This design was run with modified .lib files in place of the original ASAP7 PDK's. Gate delays, capacitances and power were changed (see the excerpt below), so these are not the results of the original ASAP7. The PDK's .lef, .gds and wire RC files are unchanged.

==> src/rtl/fu_div_arbiter.sv <==
// Round-robin arbiter sharing a two-lane pipelined FP16 divider among NUM_REQ
// requesters. A tag pipeline matched to the divider latency routes every
// result back to the requester that issued it.
module fu_div_arbiter #(
    parameter int unsigned NUM_REQ     = 4,
    parameter int unsigned DATA_WIDTH  = 16,
    parameter int unsigned DIV_LATENCY = 5
) (
    input  logic                              clk,
    input  logic                              rst_n,
    input  logic                              flush,
    input  logic [NUM_REQ-1:0]                req_valid,
    output logic [NUM_REQ-1:0]                req_ready,
    input  logic [NUM_REQ*2*DATA_WIDTH-1:0]   req_opa,
    input  logic [NUM_REQ*2*DATA_WIDTH-1:0]   req_opb,
    output logic [2*DATA_WIDTH-1:0]           div_a,
    output logic [2*DATA_WIDTH-1:0]           div_b,
    input  logic [2*DATA_WIDTH-1:0]           div_z,
    output logic [NUM_REQ-1:0]                rsp_valid,
    output logic [2*DATA_WIDTH-1:0]           rsp_data,
    output logic                              busy,
    output logic [15:0]                       issue_cnt
);

    localparam int unsigned WORD_W = 2 * DATA_WIDTH;
    localparam int unsigned PTR_W  = (NUM_REQ > 1) ? $clog2(NUM_REQ) : 1;
    localparam int unsigned DEPTH  = DIV_LATENCY + 1;
    localparam int unsigned LAST   = DEPTH - 1;

    logic [PTR_W-1:0]            ptr_q, ptr_d;
    logic [WORD_W-1:0]           div_a_q, div_a_d;
    logic [WORD_W-1:0]           div_b_q, div_b_d;
    logic [DEPTH-1:0]            tag_vld_q, tag_vld_d;
    logic [DEPTH-1:0][PTR_W-1:0] tag_idx_q, tag_idx_d;
    logic [NUM_REQ-1:0]          rsp_valid_q, rsp_valid_d;
    logic [WORD_W-1:0]           rsp_data_q, rsp_data_d;
    logic                        busy_q, busy_d;
    logic [15:0]                 issue_cnt_q, issue_cnt_d;

    logic                        gnt_vld_c;
    logic [PTR_W-1:0]            gnt_idx_c;
    logic [WORD_W-1:0]           opa_sel_c;
    logic [WORD_W-1:0]           opb_sel_c;

    // Round-robin scan from ptr upward; grants suppressed in reset and flush.
    always_comb begin
        int unsigned idx;
        idx       = 0;
        gnt_vld_c = 1'b0;
        gnt_idx_c = '0;
        req_ready = '0;
        if (rst_n && !flush) begin
            for (int unsigned k = 0; k < NUM_REQ; k++) begin
                idx = (32'(ptr_q) + k) % NUM_REQ;
                if (!gnt_vld_c && req_valid[PTR_W'(idx)]) begin
                    gnt_vld_c = 1'b1;
                    gnt_idx_c = PTR_W'(idx);
                end
            end
        end
        req_ready[gnt_idx_c] = gnt_vld_c;
    end

    // Operand select for the granted requester.
    always_comb begin
        opa_sel_c = '0;
        opb_sel_c = '0;
        for (int unsigned i = 0; i < NUM_REQ; i++) begin
            if (PTR_W'(i) == gnt_idx_c) begin
                opa_sel_c = req_opa[i*WORD_W +: WORD_W];
                opb_sel_c = req_opb[i*WORD_W +: WORD_W];
            end
        end
    end

    // Next state: pointer, issue registers, tag shift, response, busy.
    always_comb begin
        ptr_d       = ptr_q;
        div_a_d     = div_a_q;
        div_b_d     = div_b_q;
        issue_cnt_d = issue_cnt_q;
        tag_vld_d   = {tag_vld_q[DEPTH-2:0], gnt_vld_c};
        tag_idx_d   = {tag_idx_q[DEPTH-2:0], gnt_idx_c};
        rsp_valid_d = '0;
        rsp_data_d  = rsp_data_q;

        if (gnt_vld_c) begin
            ptr_d       = (gnt_idx_c == PTR_W'(NUM_REQ - 1)) ? '0 : gnt_idx_c + PTR_W'(1);
            div_a_d     = opa_sel_c;
            div_b_d     = opb_sel_c;
            issue_cnt_d = issue_cnt_q + 16'd1;
        end

        // The exiting tag lines up with div_z for the same operation.
        if (tag_vld_q[LAST] && !flush) begin
            for (int unsigned i = 0; i < NUM_REQ; i++) begin
                rsp_valid_d[i] = (tag_idx_q[LAST] == PTR_W'(i));
            end
            rsp_data_d = div_z;
        end

        if (flush) begin
            tag_vld_d = '0;
        end

        busy_d = (|tag_vld_d) | (tag_vld_q[LAST] & ~flush);
    end

    // State registers with synchronous active-low reset.
    always_ff @(posedge clk) begin
        if (!rst_n) begin
            ptr_q       <= '0;
            div_a_q     <= '0;
            div_b_q     <= '0;
            tag_vld_q   <= '0;
            tag_idx_q   <= '0;
            rsp_valid_q <= '0;
            rsp_data_q  <= '0;
            busy_q      <= 1'b0;
            issue_cnt_q <= '0;
        end else begin
            ptr_q       <= ptr_d;
            div_a_q     <= div_a_d;
            div_b_q     <= div_b_d;
            tag_vld_q   <= tag_vld_d;
            tag_idx_q   <= tag_idx_d;
            rsp_valid_q <= rsp_valid_d;
            rsp_data_q  <= rsp_data_d;
            busy_q      <= busy_d;
            issue_cnt_q <= issue_cnt_d;
        end
    end

    assign div_a     = div_a_q;
    assign div_b     = div_b_q;
    assign rsp_valid = rsp_valid_q;
    assign rsp_data  = rsp_data_q;
    assign busy      = busy_q;
    assign issue_cnt = issue_cnt_q;

endmodule

==> config.mk <==
export PLATFORM = asap7
export DESIGN_NAME = fu_div_arbiter
export DESIGN_NICKNAME = d
export VERILOG_FILES = /design/src/rtl/fu_div_arbiter.sv
export SDC_FILE = /design/constraint.sdc
export NUM_CORES = 1
export LEC_CHECK = 0
export ABC_CLOCK_PERIOD_IN_PS = 270
export BUFFER_PORTS_ARGS = -buffer_cell BUFx4_ASAP7_75t_R
export CORE_ASPECT_RATIO = 0.75
export CORE_MARGIN = 2
export CORE_UTILIZATION = 48
export CORNER = TC
export DETAILED_ROUTE_END_ITERATION = 8
export PLACE_DENSITY_LB_ADDON = 0.15
export SKIP_LAST_GASP = 1
export SYNTH_ARGS = -nofsm -noshare
export SYNTH_HDL_FRONTEND = slang
export SYNTH_SLANG_ARGS = --single-unit
export TC_NLDM_LIB_FILES = /design/modified/asap7sc7p5t_AO_RVT_TT_nldm_211120.lib /design/modified/asap7sc7p5t_INVBUF_RVT_TT_nldm_220122.lib /design/modified/asap7sc7p5t_OA_RVT_TT_nldm_211120.lib /design/modified/asap7sc7p5t_SIMPLE_RVT_TT_nldm_211120.lib /design/modified/asap7sc7p5t_SEQ_RVT_TT_nldm_220123.lib
==> constraint.sdc <==
# times in ps, capacitances in fF
create_clock -name clk -period 270 [get_ports clk]
set_clock_uncertainty 20 [all_clocks]
set_input_delay 40.5 -clock clk [delete_from_list [all_inputs] [get_ports clk]]
set_output_delay 40.5 -clock clk [all_outputs]
set_load 1 [all_outputs]
==> asap7_excerpts/config.mk <==
# Excerpt of asap7/config.mk
# A value set with ?= is a default, which the design's own settings replace.
export DONT_USE_CELLS          = *x1p*_ASAP7* *xp*_ASAP7*
export DONT_USE_CELLS          += SDF* ICG*
export IO_PLACER_H             ?= M4
export IO_PLACER_V             ?= M5
export PLACE_DENSITY ?= 0.60
export MIN_ROUTING_LAYER       ?= M2
export MIN_CLK_ROUTING_LAYER   ?= M4
export MAX_ROUTING_LAYER       ?= M7
==> asap7_excerpts/tech.lef <==
# Excerpt of asap7/lef/asap7_tech_1x_201209.lef
LAYER M2
  TYPE ROUTING ;
  DIRECTION HORIZONTAL ;
  WIDTH 0.018 ;
  PITCH 0.045 0.036 ;
END M2
LAYER M3
  TYPE ROUTING ;
  DIRECTION VERTICAL ;
  PITCH 0.036 ;
  WIDTH 0.018 ;
END M3
LAYER M4
  TYPE ROUTING ;
  DIRECTION HORIZONTAL ;
  PITCH 0.048 ;
  WIDTH 0.024 ;
END M4
LAYER M5
  TYPE ROUTING ;
  DIRECTION VERTICAL ;
  PITCH 0.048 ;
  WIDTH 0.024 ;
END M5
LAYER M6
  TYPE ROUTING ;
  DIRECTION HORIZONTAL ;
  PITCH 0.064 ;
  WIDTH 0.032 ;
END M6
LAYER M7
  TYPE ROUTING ;
  DIRECTION VERTICAL ;
  PITCH 0.064 ;
  WIDTH 0.032 ;
  TYPE ROUTING ;
  DIRECTION VERTICAL ;
END M7
# Excerpt of asap7/lef/asap7sc7p5t_28_R_1x_220121a.lef
SITE asap7sc7p5t
  CLASS CORE ;
  SIZE 0.054 BY 0.270 ;
END asap7sc7p5t
==> asap7_excerpts/setRC.tcl <==
# Excerpt of asap7/setRC.tcl
# Resistance in kohm and capacitance in fF, per um of wire. Final timing uses extracted values instead.
set_layer_rc -layer M2 -resistance 4.62311E-02 -capacitance 1.84542E-01
set_layer_rc -layer M3 -resistance 3.63251E-02 -capacitance 1.53955E-01
set_layer_rc -layer M4 -resistance 2.03083E-02 -capacitance 1.89434E-01
set_layer_rc -layer M5 -resistance 1.93005E-02 -capacitance 1.71593E-01
set_layer_rc -layer M6 -resistance 1.18619E-02 -capacitance 1.76146E-01
set_layer_rc -layer M7 -resistance 1.25311E-02 -capacitance 1.47030E-01
set_wire_rc -signal -resistance 3.23151E-02 -capacitance 1.73323E-01
set_wire_rc -clock -resistance 5.13971E-02 -capacitance 1.44549E-01
==> asap7_excerpts/modified/cells.lib <==
/* Modified .lib (not the original ASAP7 values) */
/* Excerpt of the modified library that the flow read. Cells: for some kinds of gate, the type with
   the most total area after synthesis of the first run. It also covers part of the worst setup path
   after layout of the first run. Some of that path's arcs have their delay table, with only the
   index points near the path's slews and loads. Where several tables fit an arc's edges, the
   slowest sets its delay; tables that set no delay on this path are left out. Further tables are
   examples, with their first few index points only. All files have the units and conditions of the
   first. Everything else is left out. */
/* /design/modified/asap7sc7p5t_AO_RVT_TT_nldm_211120.lib (modified) */
library (asap7sc7p5t_AO_RVT_TT_nldm_211120) {
  delay_model : table_lookup;
  capacitive_load_unit (1,ff);
  leakage_power_unit : "1pW";
  time_unit : "1ps";
  voltage_unit : "1V";
  nom_voltage : 0.7;
  lu_table_template (delay_template_7x7_x1) {
    variable_1 : input_net_transition;
    variable_2 : total_output_net_capacitance;
  }
  cell (AO211x2_ASAP7_75t_R) {
    area : 0.23328;
    pin (Y) {
      direction : output;
      function : "(A1 * A2) + (B) + (C)";
      timing () {
        related_pin : "B";
        timing_sense : positive_unate;
        timing_type : combinational;
        when : "(A1 * !A2 * !C)";
        cell_rise (delay_template_7x7_x1) {
          index_1 ("5, 10, 20");
          index_2 ("1.44, 2.88");
          values ( \
            "19.6354, 22.7876", \
            "21.0881, 24.2327", \
            "24.0153, 27.1548" \
          );
        }
      }
    }
    pin (A1) {
      direction : input;
      capacitance : 1.10368;
      rise_capacitance : 1.08546;
      fall_capacitance : 1.10368;
    }
    pin (A2) {
      direction : input;
      capacitance : 1.03992;
      rise_capacitance : 1.03065;
      fall_capacitance : 1.03992;
    }
    pin (B) {
      direction : input;
      capacitance : 1.00056;
      rise_capacitance : 0.983852;
      fall_capacitance : 1.00056;
    }
    pin (C) {
      direction : input;
      capacitance : 1.04904;
      rise_capacitance : 1.04904;
      fall_capacitance : 1.04682;
    }
  }
  cell (AO221x1_ASAP7_75t_R) {
    area : 0.1458;
    leakage_power () {
      value : 134.641;
    }
    pin (Y) {
      direction : output;
      function : "(A1 * A2) + (B1 * B2) + (C)";
    }
    pin (A1) {
      direction : input;
      capacitance : 0.57573;
      rise_capacitance : 0.567204;
      fall_capacitance : 0.57573;
    }
    pin (A2) {
      direction : input;
      capacitance : 0.533879;
      rise_capacitance : 0.531178;
      fall_capacitance : 0.533879;
    }
    pin (B1) {
      direction : input;
      capacitance : 0.63176;
      rise_capacitance : 0.631527;
      fall_capacitance : 0.63176;
    }
    pin (B2) {
      direction : input;
      capacitance : 0.591644;
      rise_capacitance : 0.591644;
      fall_capacitance : 0.584874;
    }
    pin (C) {
      direction : input;
      capacitance : 0.587623;
      rise_capacitance : 0.579807;
      fall_capacitance : 0.587623;
    }
  }
}
/* /design/modified/asap7sc7p5t_INVBUF_RVT_TT_nldm_220122.lib (modified) */
library (asap7sc7p5t_INVBUF_RVT_TT_nldm_211120) {
  lu_table_template (delay_template_7x7_x1) {
    variable_1 : input_net_transition;
    variable_2 : total_output_net_capacitance;
  }
  power_lut_template (power_template_7x7_x1) {
    variable_1 : input_transition_time;
    variable_2 : total_output_net_capacitance;
  }
  cell (BUFx2_ASAP7_75t_R) {
    area : 0.0729;
    leakage_power () {
      value : 90.0412;
    }
    pin (Y) {
      direction : output;
      function : "A";
      internal_power () {
        related_pin : "A";
        rise_power (power_template_7x7_x1) {
          index_1 ("5, 10, 20");
          index_2 ("1.44, 2.88, 5.76");
          values ( \
            "0.177269, 0.185746, 0.193401", \
            "0.173551, 0.181324, 0.189993", \
            "0.165812, 0.170775, 0.176341" \
          );
        }
      }
    }
    pin (A) {
      direction : input;
      capacitance : 0.715934;
      rise_capacitance : 0.715934;
      fall_capacitance : 0.715868;
    }
  }
  cell (BUFx3_ASAP7_75t_R) {
    area : 0.08748;
    pin (Y) {
      direction : output;
      function : "A";
      timing () {
        related_pin : "A";
        timing_sense : positive_unate;
        timing_type : combinational;
        cell_fall (delay_template_7x7_x1) {
          index_1 ("10, 20, 40");
          index_2 ("1.44, 2.88, 5.76");
          values ( \
            "10.6331, 11.9285, 14.1077", \
            "12.773, 14.0571, 16.2242", \
            "16.3726, 17.7234, 19.9624" \
          );
        }
      }
    }
    pin (A) {
      direction : input;
      capacitance : 0.843651;
      rise_capacitance : 0.843651;
      fall_capacitance : 0.843618;
    }
  }
  cell (INVx1_ASAP7_75t_R) {
    area : 0.04374;
    leakage_power () {
      value : 48.0893;
    }
    pin (Y) {
      direction : output;
      function : "!A";
    }
    pin (A) {
      direction : input;
      capacitance : 0.737714;
      rise_capacitance : 0.737714;
      fall_capacitance : 0.73738;
    }
  }
  cell (INVx2_ASAP7_75t_R) {
    area : 0.05832;
    pin (Y) {
      direction : output;
      function : "!A";
      timing () {
        related_pin : "A";
        timing_sense : negative_unate;
        timing_type : combinational;
        cell_rise (delay_template_7x7_x1) {
          index_1 ("5, 10, 20");
          index_2 ("2.88, 5.76, 11.52");
          values ( \
            "6.49617, 10.4912, 18.3253", \
            "7.71931, 11.6892, 19.5765", \
            "10.2252, 14.3385, 22.1579" \
          );
        }
      }
    }
    pin (A) {
      direction : input;
      capacitance : 1.41944;
      rise_capacitance : 1.41944;
      fall_capacitance : 1.41802;
    }
  }
}
/* /design/modified/asap7sc7p5t_OA_RVT_TT_nldm_211120.lib (modified) */
library (asap7sc7p5t_OA_RVT_TT_nldm_211120) {
  lu_table_template (delay_template_7x7_x1) {
    variable_1 : input_net_transition;
    variable_2 : total_output_net_capacitance;
  }
  power_lut_template (power_template_7x7_x1) {
    variable_1 : input_transition_time;
    variable_2 : total_output_net_capacitance;
  }
  cell (OA211x2_ASAP7_75t_R) {
    area : 0.11664;
    leakage_power () {
      value : 153.693;
    }
    pin (Y) {
      direction : output;
      function : "(A1 * B * C) + (A2 * B * C)";
      timing () {
        related_pin : "A1";
        timing_sense : positive_unate;
        timing_type : combinational;
        cell_rise (delay_template_7x7_x1) {
          index_1 ("5, 10");
          index_2 ("1.44, 2.88, 5.76");
          values ( \
            "15.1085, 17.513, 21.5275", \
            "15.9178, 18.3252, 22.3349" \
          );
        }
      }
      internal_power () {
        related_pin : "C";
        when : "(!A1 * A2 * B)";
        rise_power (power_template_7x7_x1) {
          index_1 ("5, 10, 20");
          index_2 ("1.44, 2.88, 5.76");
          values ( \
            "0.127716, 0.131911, 0.137271", \
            "0.126378, 0.130668, 0.136396", \
            "0.125425, 0.129386, 0.13477" \
          );
        }
      }
    }
    pin (A1) {
      direction : input;
      capacitance : 0.419759;
      rise_capacitance : 0.415486;
      fall_capacitance : 0.419759;
    }
    pin (A2) {
      direction : input;
      capacitance : 0.444541;
      rise_capacitance : 0.44432;
      fall_capacitance : 0.444541;
    }
    pin (B) {
      direction : input;
      capacitance : 0.338678;
      rise_capacitance : 0.338678;
      fall_capacitance : 0.333292;
    }
    pin (C) {
      direction : input;
      capacitance : 0.34783;
      rise_capacitance : 0.34783;
      fall_capacitance : 0.340436;
    }
  }
}
/* /design/modified/asap7sc7p5t_SIMPLE_RVT_TT_nldm_211120.lib (modified) */
library (asap7sc7p5t_SIMPLE_RVT_TT_nldm_211120) {
  lu_table_template (delay_template_7x7_x1) {
    variable_1 : input_net_transition;
    variable_2 : total_output_net_capacitance;
  }
  cell (AND2x2_ASAP7_75t_R) {
    area : 0.08748;
    leakage_power () {
      value : 166.262;
    }
    pin (Y) {
      direction : output;
      function : "(A * B)";
    }
    pin (A) {
      direction : input;
      capacitance : 0.623491;
      rise_capacitance : 0.623491;
      fall_capacitance : 0.606433;
    }
    pin (B) {
      direction : input;
      capacitance : 0.678955;
      rise_capacitance : 0.678572;
      fall_capacitance : 0.678955;
    }
  }
  cell (AND4x1_ASAP7_75t_R) {
    area : 0.10206;
    pin (Y) {
      direction : output;
      function : "(A * B * C * D)";
      timing () {
        related_pin : "B";
        timing_sense : positive_unate;
        timing_type : combinational;
        cell_rise (delay_template_7x7_x1) {
          index_1 ("5, 10, 20, 40");
          index_2 ("1.44, 2.88");
          values ( \
            "16.732, 20.3598", \
            "17.2741, 20.9046", \
            "18.4033, 22.0286", \
            "20.7112, 24.2773" \
          );
        }
      }
    }
    pin (A) {
      direction : input;
      capacitance : 0.76706;
      rise_capacitance : 0.765567;
      fall_capacitance : 0.76706;
    }
    pin (B) {
      direction : input;
      capacitance : 0.712752;
      rise_capacitance : 0.712752;
      fall_capacitance : 0.698108;
    }
    pin (C) {
      direction : input;
      capacitance : 0.708602;
      rise_capacitance : 0.708602;
      fall_capacitance : 0.691556;
    }
    pin (D) {
      direction : input;
      capacitance : 0.732435;
      rise_capacitance : 0.732435;
      fall_capacitance : 0.715695;
    }
  }
  cell (NAND2x1_ASAP7_75t_R) {
    area : 0.08748;
    leakage_power () {
      value : 98.5343;
    }
    pin (Y) {
      direction : output;
      function : "(!A) + (!B)";
      timing () {
        related_pin : "A";
        timing_sense : negative_unate;
        timing_type : combinational;
        cell_rise (delay_template_7x7_x1) {
          index_1 ("5, 10, 20");
          index_2 ("0.72, 1.44, 2.88");
          values ( \
            "7.67905, 9.87256, 14.1509", \
            "8.94845, 11.214, 15.478", \
            "11.6555, 13.8783, 18.1952" \
          );
        }
      }
    }
    pin (A) {
      direction : input;
      capacitance : 1.12881;
      rise_capacitance : 1.12881;
      fall_capacitance : 1.08753;
    }
    pin (B) {
      direction : input;
      capacitance : 1.12898;
      rise_capacitance : 1.12728;
      fall_capacitance : 1.12898;
    }
  }
  cell (NOR2x1_ASAP7_75t_R) {
    area : 0.08748;
    leakage_power () {
      value : 73.0359;
    }
    pin (Y) {
      direction : output;
      function : "(!A * !B)";
      timing () {
        related_pin : "A";
        timing_sense : negative_unate;
        timing_type : combinational;
        cell_rise (delay_template_7x7_x1) {
          index_1 ("5, 10");
          index_2 ("0.72, 1.44");
          values ( \
            "9.4011, 12.243", \
            "10.9242, 13.7885" \
          );
        }
      }
    }
    pin (A) {
      direction : input;
      capacitance : 1.29175;
      rise_capacitance : 1.24323;
      fall_capacitance : 1.29175;
    }
    pin (B) {
      direction : input;
      capacitance : 1.31216;
      rise_capacitance : 1.31216;
      fall_capacitance : 1.30898;
    }
  }
  cell (OR3x1_ASAP7_75t_R) {
    area : 0.08748;
    leakage_power () {
      value : 72.1141;
    }
    pin (Y) {
      direction : output;
      function : "(A) + (B) + (C)";
      timing () {
        related_pin : "C";
        timing_sense : positive_unate;
        timing_type : combinational;
        cell_rise (delay_template_7x7_x1) {
          index_1 ("10, 20");
          index_2 ("2.88, 5.76, 11.52");
          values ( \
            "17.0285, 24.836, 40.3097", \
            "19.1267, 26.9439, 42.4324" \
          );
        }
      }
    }
    pin (A) {
      direction : input;
      capacitance : 0.514613;
      rise_capacitance : 0.514613;
      fall_capacitance : 0.512788;
    }
    pin (B) {
      direction : input;
      capacitance : 0.481164;
      rise_capacitance : 0.471316;
      fall_capacitance : 0.481164;
    }
    pin (C) {
      direction : input;
      capacitance : 0.481413;
      rise_capacitance : 0.470647;
      fall_capacitance : 0.481413;
    }
  }
  cell (XNOR2x2_ASAP7_75t_R) {
    area : 0.16038;
    leakage_power () {
      value : 321.69;
    }
    pin (Y) {
      direction : output;
      function : "(A * B) + (!A * !B)";
      timing () {
        related_pin : "A";
        timing_sense : positive_unate;
        timing_type : combinational;
        when : "B";
        cell_rise (delay_template_7x7_x1) {
          index_1 ("5, 10, 20");
          index_2 ("1.44, 2.88");
          values ( \
            "16.7581, 19.5862", \
            "17.6417, 20.4695", \
            "19.3621, 22.1805" \
          );
        }
      }
    }
    pin (A) {
      direction : input;
      capacitance : 1.19637;
      rise_capacitance : 1.19112;
      fall_capacitance : 1.19637;
    }
    pin (B) {
      direction : input;
      capacitance : 1.15663;
      rise_capacitance : 1.15663;
      fall_capacitance : 1.028;
    }
  }
}
/* /design/modified/asap7sc7p5t_SEQ_RVT_TT_nldm_220123.lib (modified) */
library (asap7sc7p5t_SEQ_RVT_TT_nldm_220123) {
  lu_table_template (delay_template_7x7) {
    variable_1 : input_net_transition;
    variable_2 : total_output_net_capacitance;
  }
  power_lut_template (passive_power_template_7x1) {
    variable_1 : input_transition_time;
  }
  cell (DFFHQNx1_ASAP7_75t_R) {
    area : 0.2916;
    leakage_power () {
      value : 287.171;
    }
    pin (QN) {
      direction : output;
      function : "IQN";
      timing () {
        related_pin : "CLK";
        timing_sense : non_unate;
        timing_type : rising_edge;
        cell_fall (delay_template_7x7) {
          index_1 ("5, 10");
          index_2 ("2.88, 5.76, 11.52");
          values ( \
            "39.4931, 47.8187, 61.6419", \
            "40.6577, 48.9836, 62.8033" \
          );
        }
      }
    }
    pin (CLK) {
      direction : input;
      capacitance : 0.446252;
      rise_capacitance : 0.445999;
      fall_capacitance : 0.446252;
      internal_power () {
        when : "(!D * !QN)";
        fall_power (passive_power_template_7x1) {
          index_1 ("5, 10");
          values ( \
            "0.338564, 0.336539" \
          );
        }
      }
    }
    pin (D) {
      direction : input;
      capacitance : 0.525293;
      rise_capacitance : 0.525293;
      fall_capacitance : 0.522364;
    }
    ff (IQN,IQNN) {
      clocked_on : "CLK";
      next_state : "!D";
    }
  }
}
(results with the modified .lib)
# Use of the excerpt's cells after synthesis of the first run
[synth_cell_usage]
columns = ["cell", "count", "total_area_um2"]
rows = [
  ["DFFHQNx1", 137, 39.949],
  ["OA211x2", 75, 8.748],
  ["BUFx2", 102, 7.436],
  ["INVx1", 128, 5.599],
  ["AO221x1", 36, 5.249],
  ["OR3x1", 60, 5.249],
  ["AND2x2", 50, 4.374],
  ["NOR2x1", 18, 1.575],
  ["XNOR2x2", 6, 0.962],
  ["AO211x2", 2, 0.467],
  ["NAND2x1", 5, 0.437],
  ["AND4x1", 4, 0.408],
  ["BUFx3", 3, 0.262],
  ["INVx2", 1, 0.058],
  ["types not in the excerpt (19)", 222, 24.247],
  ["all cells", 849, 105.020],
]

# Slew, load and delay along the final worst setup path of the first run
# Extracted parasitics: loads include the wires, and delays are computed at the effective capacitance, not at the whole load.
[layout_path_start]
path_type = "flip-flop to output port"
launch_clk_at_ps = 50.7
[layout_path_arcs]
columns = ["cell", "pins", "edges", "input_wire_delay_ps", "in_slew_ps", "output_load_fF", "cell_delay_ps"]
rows = [
  ["DFFHQNx1", "CLK->QN", "rise->fall", 0.0, 8.9, 4.21, 44.0],
  ["BUFx3", "A->Y", "fall->fall", 0.2, 30.7, 1.86, 15.0],
  ["INVx2", "A->Y", "fall->rise", 0.4, 5.9, 3.86, 8.0],
  ["AND4x1", "B->Y", "rise->rise", 0.3, 13.4, 2.47, 20.2],
  ["AO211x2", "B->Y", "rise->rise", 0.2, 15.6, 1.88, 23.7],
  ["OR3x1", "C->Y", "rise->rise", 0.1, 13.1, 3.04, 17.9],
  ["INVx2", "A->Y", "rise->fall", 0.5, 21.0, 5.36, 11.1],
  ["BUFx4", "A->Y", "fall->fall", 2.0, 17.8, 1.53, 16.8],
]
[layout_capture]
arrival_ps = 211.0
required_ps = 209.5
path_slack_ps = -1.5

(results with the modified .lib)
==> key figures, run 1 <==
Status
  – Outcome: finished with violations
  – Violated checks: setup timing

Power and ir drop
  – Sw Pwr: 0.528 mW
  – PwrDens: 10400 nW/um2
  – Internal power: 1.12 mW
  – Sw Ratio: 0.321
  – Share of power burned in registers: 0.247
  – Share of power burned in combinational logic: 0.297
  – Worst VDD drop: 4980 uV
  – P_leak: 145 nW
  – Clock share of power: 0.457

Setup path
  – Max FO, Critical Path: 6
  – Worst reg2reg setup slack: 10 ps
  – Critical path depth: 7
  – CP Capture Type: output port
  – Worst path cell trace: BUFx3 -> INVx2 -> AND4x1 -> AO211x2 -> OR3x1 -> INVx2 -> BUFx4
  – CP Buf/Inv Count: 4
  – Crit path largest cell delay: 44 ps
  – Worst r2r src: ptr_q[0]
  – CP most frequent cell: INVx2
  – Reg2reg end: div_a[2]
  – Setup crit start kind: flip-flop
  – Slowest CP cell: DFFHQNx1
  – Crit path to: req_ready[3]
  – Reg2reg path depth: 9
  – Delay-heaviest family, CP: buffers and inverters
  – Critical path startpoint: ptr_q[0]
  – Critical Path RT: 210 ps
  – Worst EP arrival: 211 ps
  – Critical path type: reg -> out

Synth
  – Count leader, synth: DFFHQNx1
  – Net Count, Synth: 1144
  – Syn_area_per_cell: 0.124 um2
  – Dominant cell type by area after synthesis: DFFHQNx1
  – Synth cell count leaders: DFFHQNx1 (137), INVx1 (128), BUFx2 (102)
  – Sequential fraction of the synthesis area: 0.380
  – Synthesized area: 105 um2
  – Synth cell types: 33
  – Synth Flop Type: DFFHQNx1
  – Synth Register Bits: 137
  – Mapped Cells: 849
  – Share of the synthesized area in the top cell type: 0.380
  – Ranking of synthesized cells by area: DFFHQNx1 (38%), OA211x2 (8.3%), BUFx2 (7.1%), INVx1 (5.3%), AO221x1 (5.0%)
  – Synthesis warning total: 1
  – Synth async-reset ratio: 0

STA
  – Worst slew pin tran: 134 ps
  – # setup viols final: 2
  – Final min period: 272 ps
  – Max transition margin: 0.580
  – Final Hold Vio Count: 0
  – Final worst slack: -1.54 ps
  – FMAX: 3680 MHz
  – Fin crit share: 1.01
  – RSZ-0062 raised after global routing: true
  – Max-slew violation count: 0
  – Setup TNS: -1.90 ps
  – Final hold slack: 1.79 ps

Global routing
  – First-pass GRT wire length: 5500 um
  – Largest net degree at the start of global routing: 65
  – Vias in the first global route: 9545
  – Tot GR Track Use: 0.126
  – Grt total ovfl: 0

Routing
  – DRT iter0 DRCs: 341
  – WL M3: 1540 um
  – M4 wire len: 737 um
  – DRC viols: 0
  – Routed Wire Length: 3870 um
  – Detailed-route wire length per cell: 2.77 um
  – DR vias: 10500
  – First-pass DRT Iterations: 4
  – DR vias/cell: 7.50
  – Antenna viol nets, final: 0
  – WL M2: 1190 um

Placement
  – Placed wire-length estimate: 3000 um
  – Placer Congestion: 0.597
  – Pre-CTS setup slack: 20.2 ps
  – Port Buffers: 415

Floorplanning
  – Initial core utilization: 0.497
  – Num ports: 416
  – Core box area: 211 um2
  – Die H: 16.8 um
  – DIE AREA: 354 um2
  – Row count: 46
  – Width of the die: 21.1 um

Clock network
  – # H-tree levels: 4
  – Clock transition at path regs: 9 ps
  – CTS Buffer Depth: 2
  – CTS tree: done
  – Clock sinks: 137
  – TritonCTS Buffers: 17
  – Clock Tree Root: BUFx4
  – Clock Latency Late Sink: 52 ps

Layout
  – # fillers: 1033
  – Register Area: 39.9 um2
  – Fin util: 0.751
  – Share of layout cells above drive strength 1: 0.589
  – Diodes inserted: 0
  – Multi-input logic area: 51.0 um2
  – Syn-to-layout area delta: 51.1%
  – Fin nets: 1589

Worst hold path
  – Hold Path Class: in -> reg

Flow run
  – Maximum Capacitance Violations: 0
==> worst min-delay path by stage <==
| stage | start | to | slack, ps | cells past startpoint |
|---|---|---|---|---|
| finish | div_z[20] | rsp_data[20] | 2 | 3 |
| floorplan | tag_idx_d[8] | tag_idx_d[10] | 16 | 1 |
| global route | div_z[13] | rsp_data[13] | 0.07 | 3 |
| detailed placement | tag_idx_d[9] | tag_idx_d[11] | 16 | 1 |
| CTS | req_opa[109] | div_a[13] | 0.02 | 3 |
| global placement | tag_idx_d[6] | tag_idx_d[8] | 16 | 1 |
==> power groups by stage <==
stage	sequential, mW	combinational (mW)	clock (mW)
6_report	0.406	0.489	0.752
5_1_grt	0.407	0.509	0.775
4_1_cts	0.406	0.478	0.755
3_5_place_dp	0.413	0.459	0
3_3_place_gp	0.413	0.456	0
2_1_floorplan	0.413	0.242	0
==> final cells by class <==
| type | count | share of cell area |
|---|---|---|
| clock buffer | 24 | 0.0346 |
| clock inverter | 8 | 0.00965 |
| multi-input combinational | 471 | 0.321 |
| inverter | 132 | 0.0373 |
| timing repair buffer | 535 | 0.328 |
| sequential | 137 | 0.252 |
| tap | 92 | 0.0169 |
==> flip-flops by register name, summed over array words and instances (netlist names) <==
signal / flops
busy: 1
div_a: 32
div_b: 32
issue_cnt: 16
ptr_q: 2
rsp_data: 32
rsp_valid: 4
tag_idx_d: 10
tag_idx_q: 2
tag_vld_q: 6
==> metrics by stage <==
stage,cell area (um2),power (mW),instances
final,159,1.65,1399
after global routing,159,1.69,1399
after CTS,157,1.64,1374
after detailed placement,145,0.872,1282
after global placement,145,0.869,1282
after floorplan,105,0.654,849
==> routing by layer <==
layer	part of all wire	GRT usage	vias up
M6	0	0	2
M4	0.19	0.102	250
M2	0.31	0.238	5272
M3	0.40	0.213	1041
M5	0.10	0.0747	6
M7	0	0	-
M1	-	-	3915
==> cell families after synthesis <==
group	count (synthesis)	synth area share
compound gates	271	0.309
xor+xnor	6	0.00916
buf+inv	241	0.135
flops	137	0.380
simple gates	194	0.166
==> repair_timing <==
| item | 4_1_cts | 5_1_grt |
|---|---|---|
| endpoints found under the setup margin | 4 | 4 |
| setup buffers | 7 | 4 |
| hold buffers | 53 | 22 |
| endpoints found under the hold margin | 42 | 22 |
| pin swaps | 2 | 4 |
| resized for setup | 2 | 6 |
==> worst min-delay path, delay by kind of cell <==
family | cells | cell delay [ps]
compound gates | 1 | 12
buf+inv | 1 | 11
simple gates | 1 | 8
==> cells in the final DEF (no fill, tap or decap), drive strengths merged, types with 7 or more instances in the layout <==
master,Yosys,routed
AND2,50,50
AO222,27,27
OR3,60,60
DFFHQN,137,137
NAND2,7,7
OA21,21,21
AO221,37,37
BUF,109,559
AO21,66,66
AO32,36,36
OA211,75,75
INV,132,137
NOR2,18,18
AND3,42,42
Note: power is estimated with default switching activity, not from simulation.
==> run 2, diff against run 1 <==
--- a/config.mk
+++ b/config.mk
@@ -7,7 +7,7 @@
 export LEC_CHECK = 0
 export ABC_CLOCK_PERIOD_IN_PS = 270
 export BUFFER_PORTS_ARGS = -buffer_cell BUFx4_ASAP7_75t_R
-export CORE_ASPECT_RATIO = 0.75
+export CORE_ASPECT_RATIO = 2
 export CORE_MARGIN = 2
 export CORE_UTILIZATION = 48
 export CORNER = TC
(results with the modified .lib)
==> key figures, run 2 (synthesis gave the netlist of run 1 again) <==
Status
  – Outcome: completed

STA
  – Final Hold Vio Count: 0
  – FMAX: 3760 MHz
  – Final hold slack: 2.35 ps
  – Max transition margin: 0.689
  – Final worst slack: 4.36 ps
  – Final min period: 266 ps
  – Worst slew pin tran: 99.5 ps
  – RSZ-0062 raised after global routing: true
  – Max-slew violation count: 0
  – Fin crit share: 0.984
  – # setup viols final: 0

Power and ir drop
  – Internal power: 1.06 mW
  – Worst VDD drop: 7380 uV
  – P_leak: 145 nW
  – Sw Ratio: 0.310
  – Clock share of power: 0.414
  – Share of power burned in registers: 0.264
  – PwrDens: 9630 nW/um2
  – Sw Pwr: 0.477 mW
  – Share of power burned in combinational logic: 0.322

Setup path
  – Worst r2r src: ptr_q[0]
  – CP most frequent cell: BUFx3
  – Reg2reg path depth: 10
  – Worst reg2reg setup slack: 9 ps
  – Reg2reg end: div_a[6]
  – Worst EP arrival: 205 ps
  – Setup crit start kind: flip-flop
  – Delay-heaviest family, CP: buffers and inverters
  – CP Buf/Inv Count: 3
  – Crit path to: req_ready[1]
  – Critical path type: reg -> out
  – Critical path depth: 6
  – Critical Path RT: 210 ps
  – Slowest CP cell: DFFHQNx1
  – Max FO, Critical Path: 12
  – CP Capture Type: output port
  – Crit path largest cell delay: 39 ps
  – Worst path cell trace: BUFx3 -> OA211x2 -> OR3x1 -> BUFx3 -> AND3x2 -> BUFx4
  – Critical path startpoint: ptr_q[1]

Routing
  – Antenna viol nets, final: 0
  – WL M3: 1690 um
  – WL M2: 1160 um
  – DRT iter0 DRCs: 217
  – DR vias: 10600
  – M4 wire len: 727 um
  – Detailed-route wire length per cell: 2.73 um
  – First-pass DRT Iterations: 4
  – DRC viols: 0
  – DR vias/cell: 7.18
  – Routed Wire Length: 4010 um

Floorplanning
  – Core box area: 213 um2
  – Width of the die: 14.5 um
  – Row count: 76
  – DIE AREA: 360 um2
  – Die H: 24.9 um
  – Initial core utilization: 0.494
  – Num ports: 416

Placement
  – Port Buffers: 415
  – Placer Congestion: 0.601
  – Pre-CTS setup slack: 21.5 ps
  – Placed wire-length estimate: 3110 um
  – Placed insts: 1340

Global routing
  – First-pass GRT wire length: 5690 um
  – Grt total ovfl: 0
  – Vias in the first global route: 9727
  – Tot GR Track Use: 0.127
  – Largest net degree at the start of global routing: 50

Layout
  – Share of layout cells above drive strength 1: 0.593
  – Most common cell after layout, fill and taps aside: BUFx4
  – Layout Cells excl Fill: 1469
  – Fin util: 0.751
  – Most frequent cells in the layout: BUFx4 (413), DFFHQNx1 (137), INVx1 (126)
  – Diodes inserted: 0
  – Syn-to-layout area delta: 52.1%
  – Fin nets: 1599

Clock network
  – Clock sinks: 137
  – Clock Latency Late Sink: 52 ps
  – CTS tree: done
  – Clock Tree Root: BUFx4
  – Clock transition at path regs: 10 ps
  – TritonCTS Buffers: 17
  – CTS Buffer Depth: 2
  – # H-tree levels: 4

Worst hold path
  – Hold Path Class: in -> reg

Flow run
  – Maximum Capacitance Violations: 0
## run 2: through the flow
step / setup TNS [ps] / power [mW] / instance area (um2)
floorplan: 0 / 0.654 / 105
global placement: 0 / 0.865 / 147
detailed placement: 0 / 0.868 / 147
CTS: -0.633 / 1.53 / 158
global route: -5.12 / 1.58 / 160
finish: 0 / 1.54 / 160
## run 2: worst min-delay path by stage
stage,startpoint,to,slack [ps],cells after the start
3_3_place_gp,tag_idx_d[2],tag_idx_d[4],16,1
5_1_grt,req_opa[17],div_a[17],-0.2,3
2_1_floorplan,tag_idx_d[8],tag_idx_d[10],16,1
3_5_place_dp,tag_idx_d[5],tag_idx_d[7],16,1
6_report,req_opa[17],div_a[17],2,3
4_1_cts,div_z[20],rsp_data[20],0.08,3
## run 2: worst reg2reg max path, stage by stage (launching register included)
cell	delay, ps
DFFHQNx1	33
BUFx3	14
AO21x1	24
NAND2x1	15
OAI21x1	12
BUFx3	12
BUFx3	10
BUFx6f	13
AO21x1	51
AO222x2	36
AO21x1	18
## run 2: metal layers
metal / vias to the layer above / track usage / part of all wire
M1: 3935 / - / -
M7: - / 0 / 0
M5: 0 / 0.0853 / 0.11
M4: 233 / 0.0993 / 0.18
M6: 0 / 0 / 0
M2: 5396 / 0.222 / 0.29
M3: 986 / 0.228 / 0.42
## run 2: cell type report
| type | count | area (um2) |
|---|---|---|
| clock buffers | 28 | 5.00 |
| clock inverters | 4 | 0.335 |
| fillers | 1020 | 53.0 |
| inverters | 132 | 5.92 |
| multi-input cells | 471 | 51.0 |
| flip-flops and latches | 137 | 39.9 |
| well taps | 152 | 4.43 |
| repair buffers | 545 | 53.1 |
## run 2: power groups by stage
| stage | clock (mW) | combinational, mW | sequential [mW] |
|---|---|---|---|
| 2_1_floorplan | 0 | 0.242 | 0.413 |
| 3_3_place_gp | 0 | 0.451 | 0.414 |
| 3_5_place_dp | 0 | 0.454 | 0.414 |
| 4_1_cts | 0.639 | 0.483 | 0.407 |
| 5_1_grt | 0.658 | 0.514 | 0.408 |
| 6_report | 0.637 | 0.495 | 0.407 |
## run 2: repair_timing
action                                  in CTS  in global routing
gates resized for setup                      7                  6
endpoints found under the hold margin       62                  9
endpoints found under the setup margin       4                  4
hold buffers                                71                  9
setup buffers                                8                  8
pin swaps                                    6                  7
cloned                                       1                  0
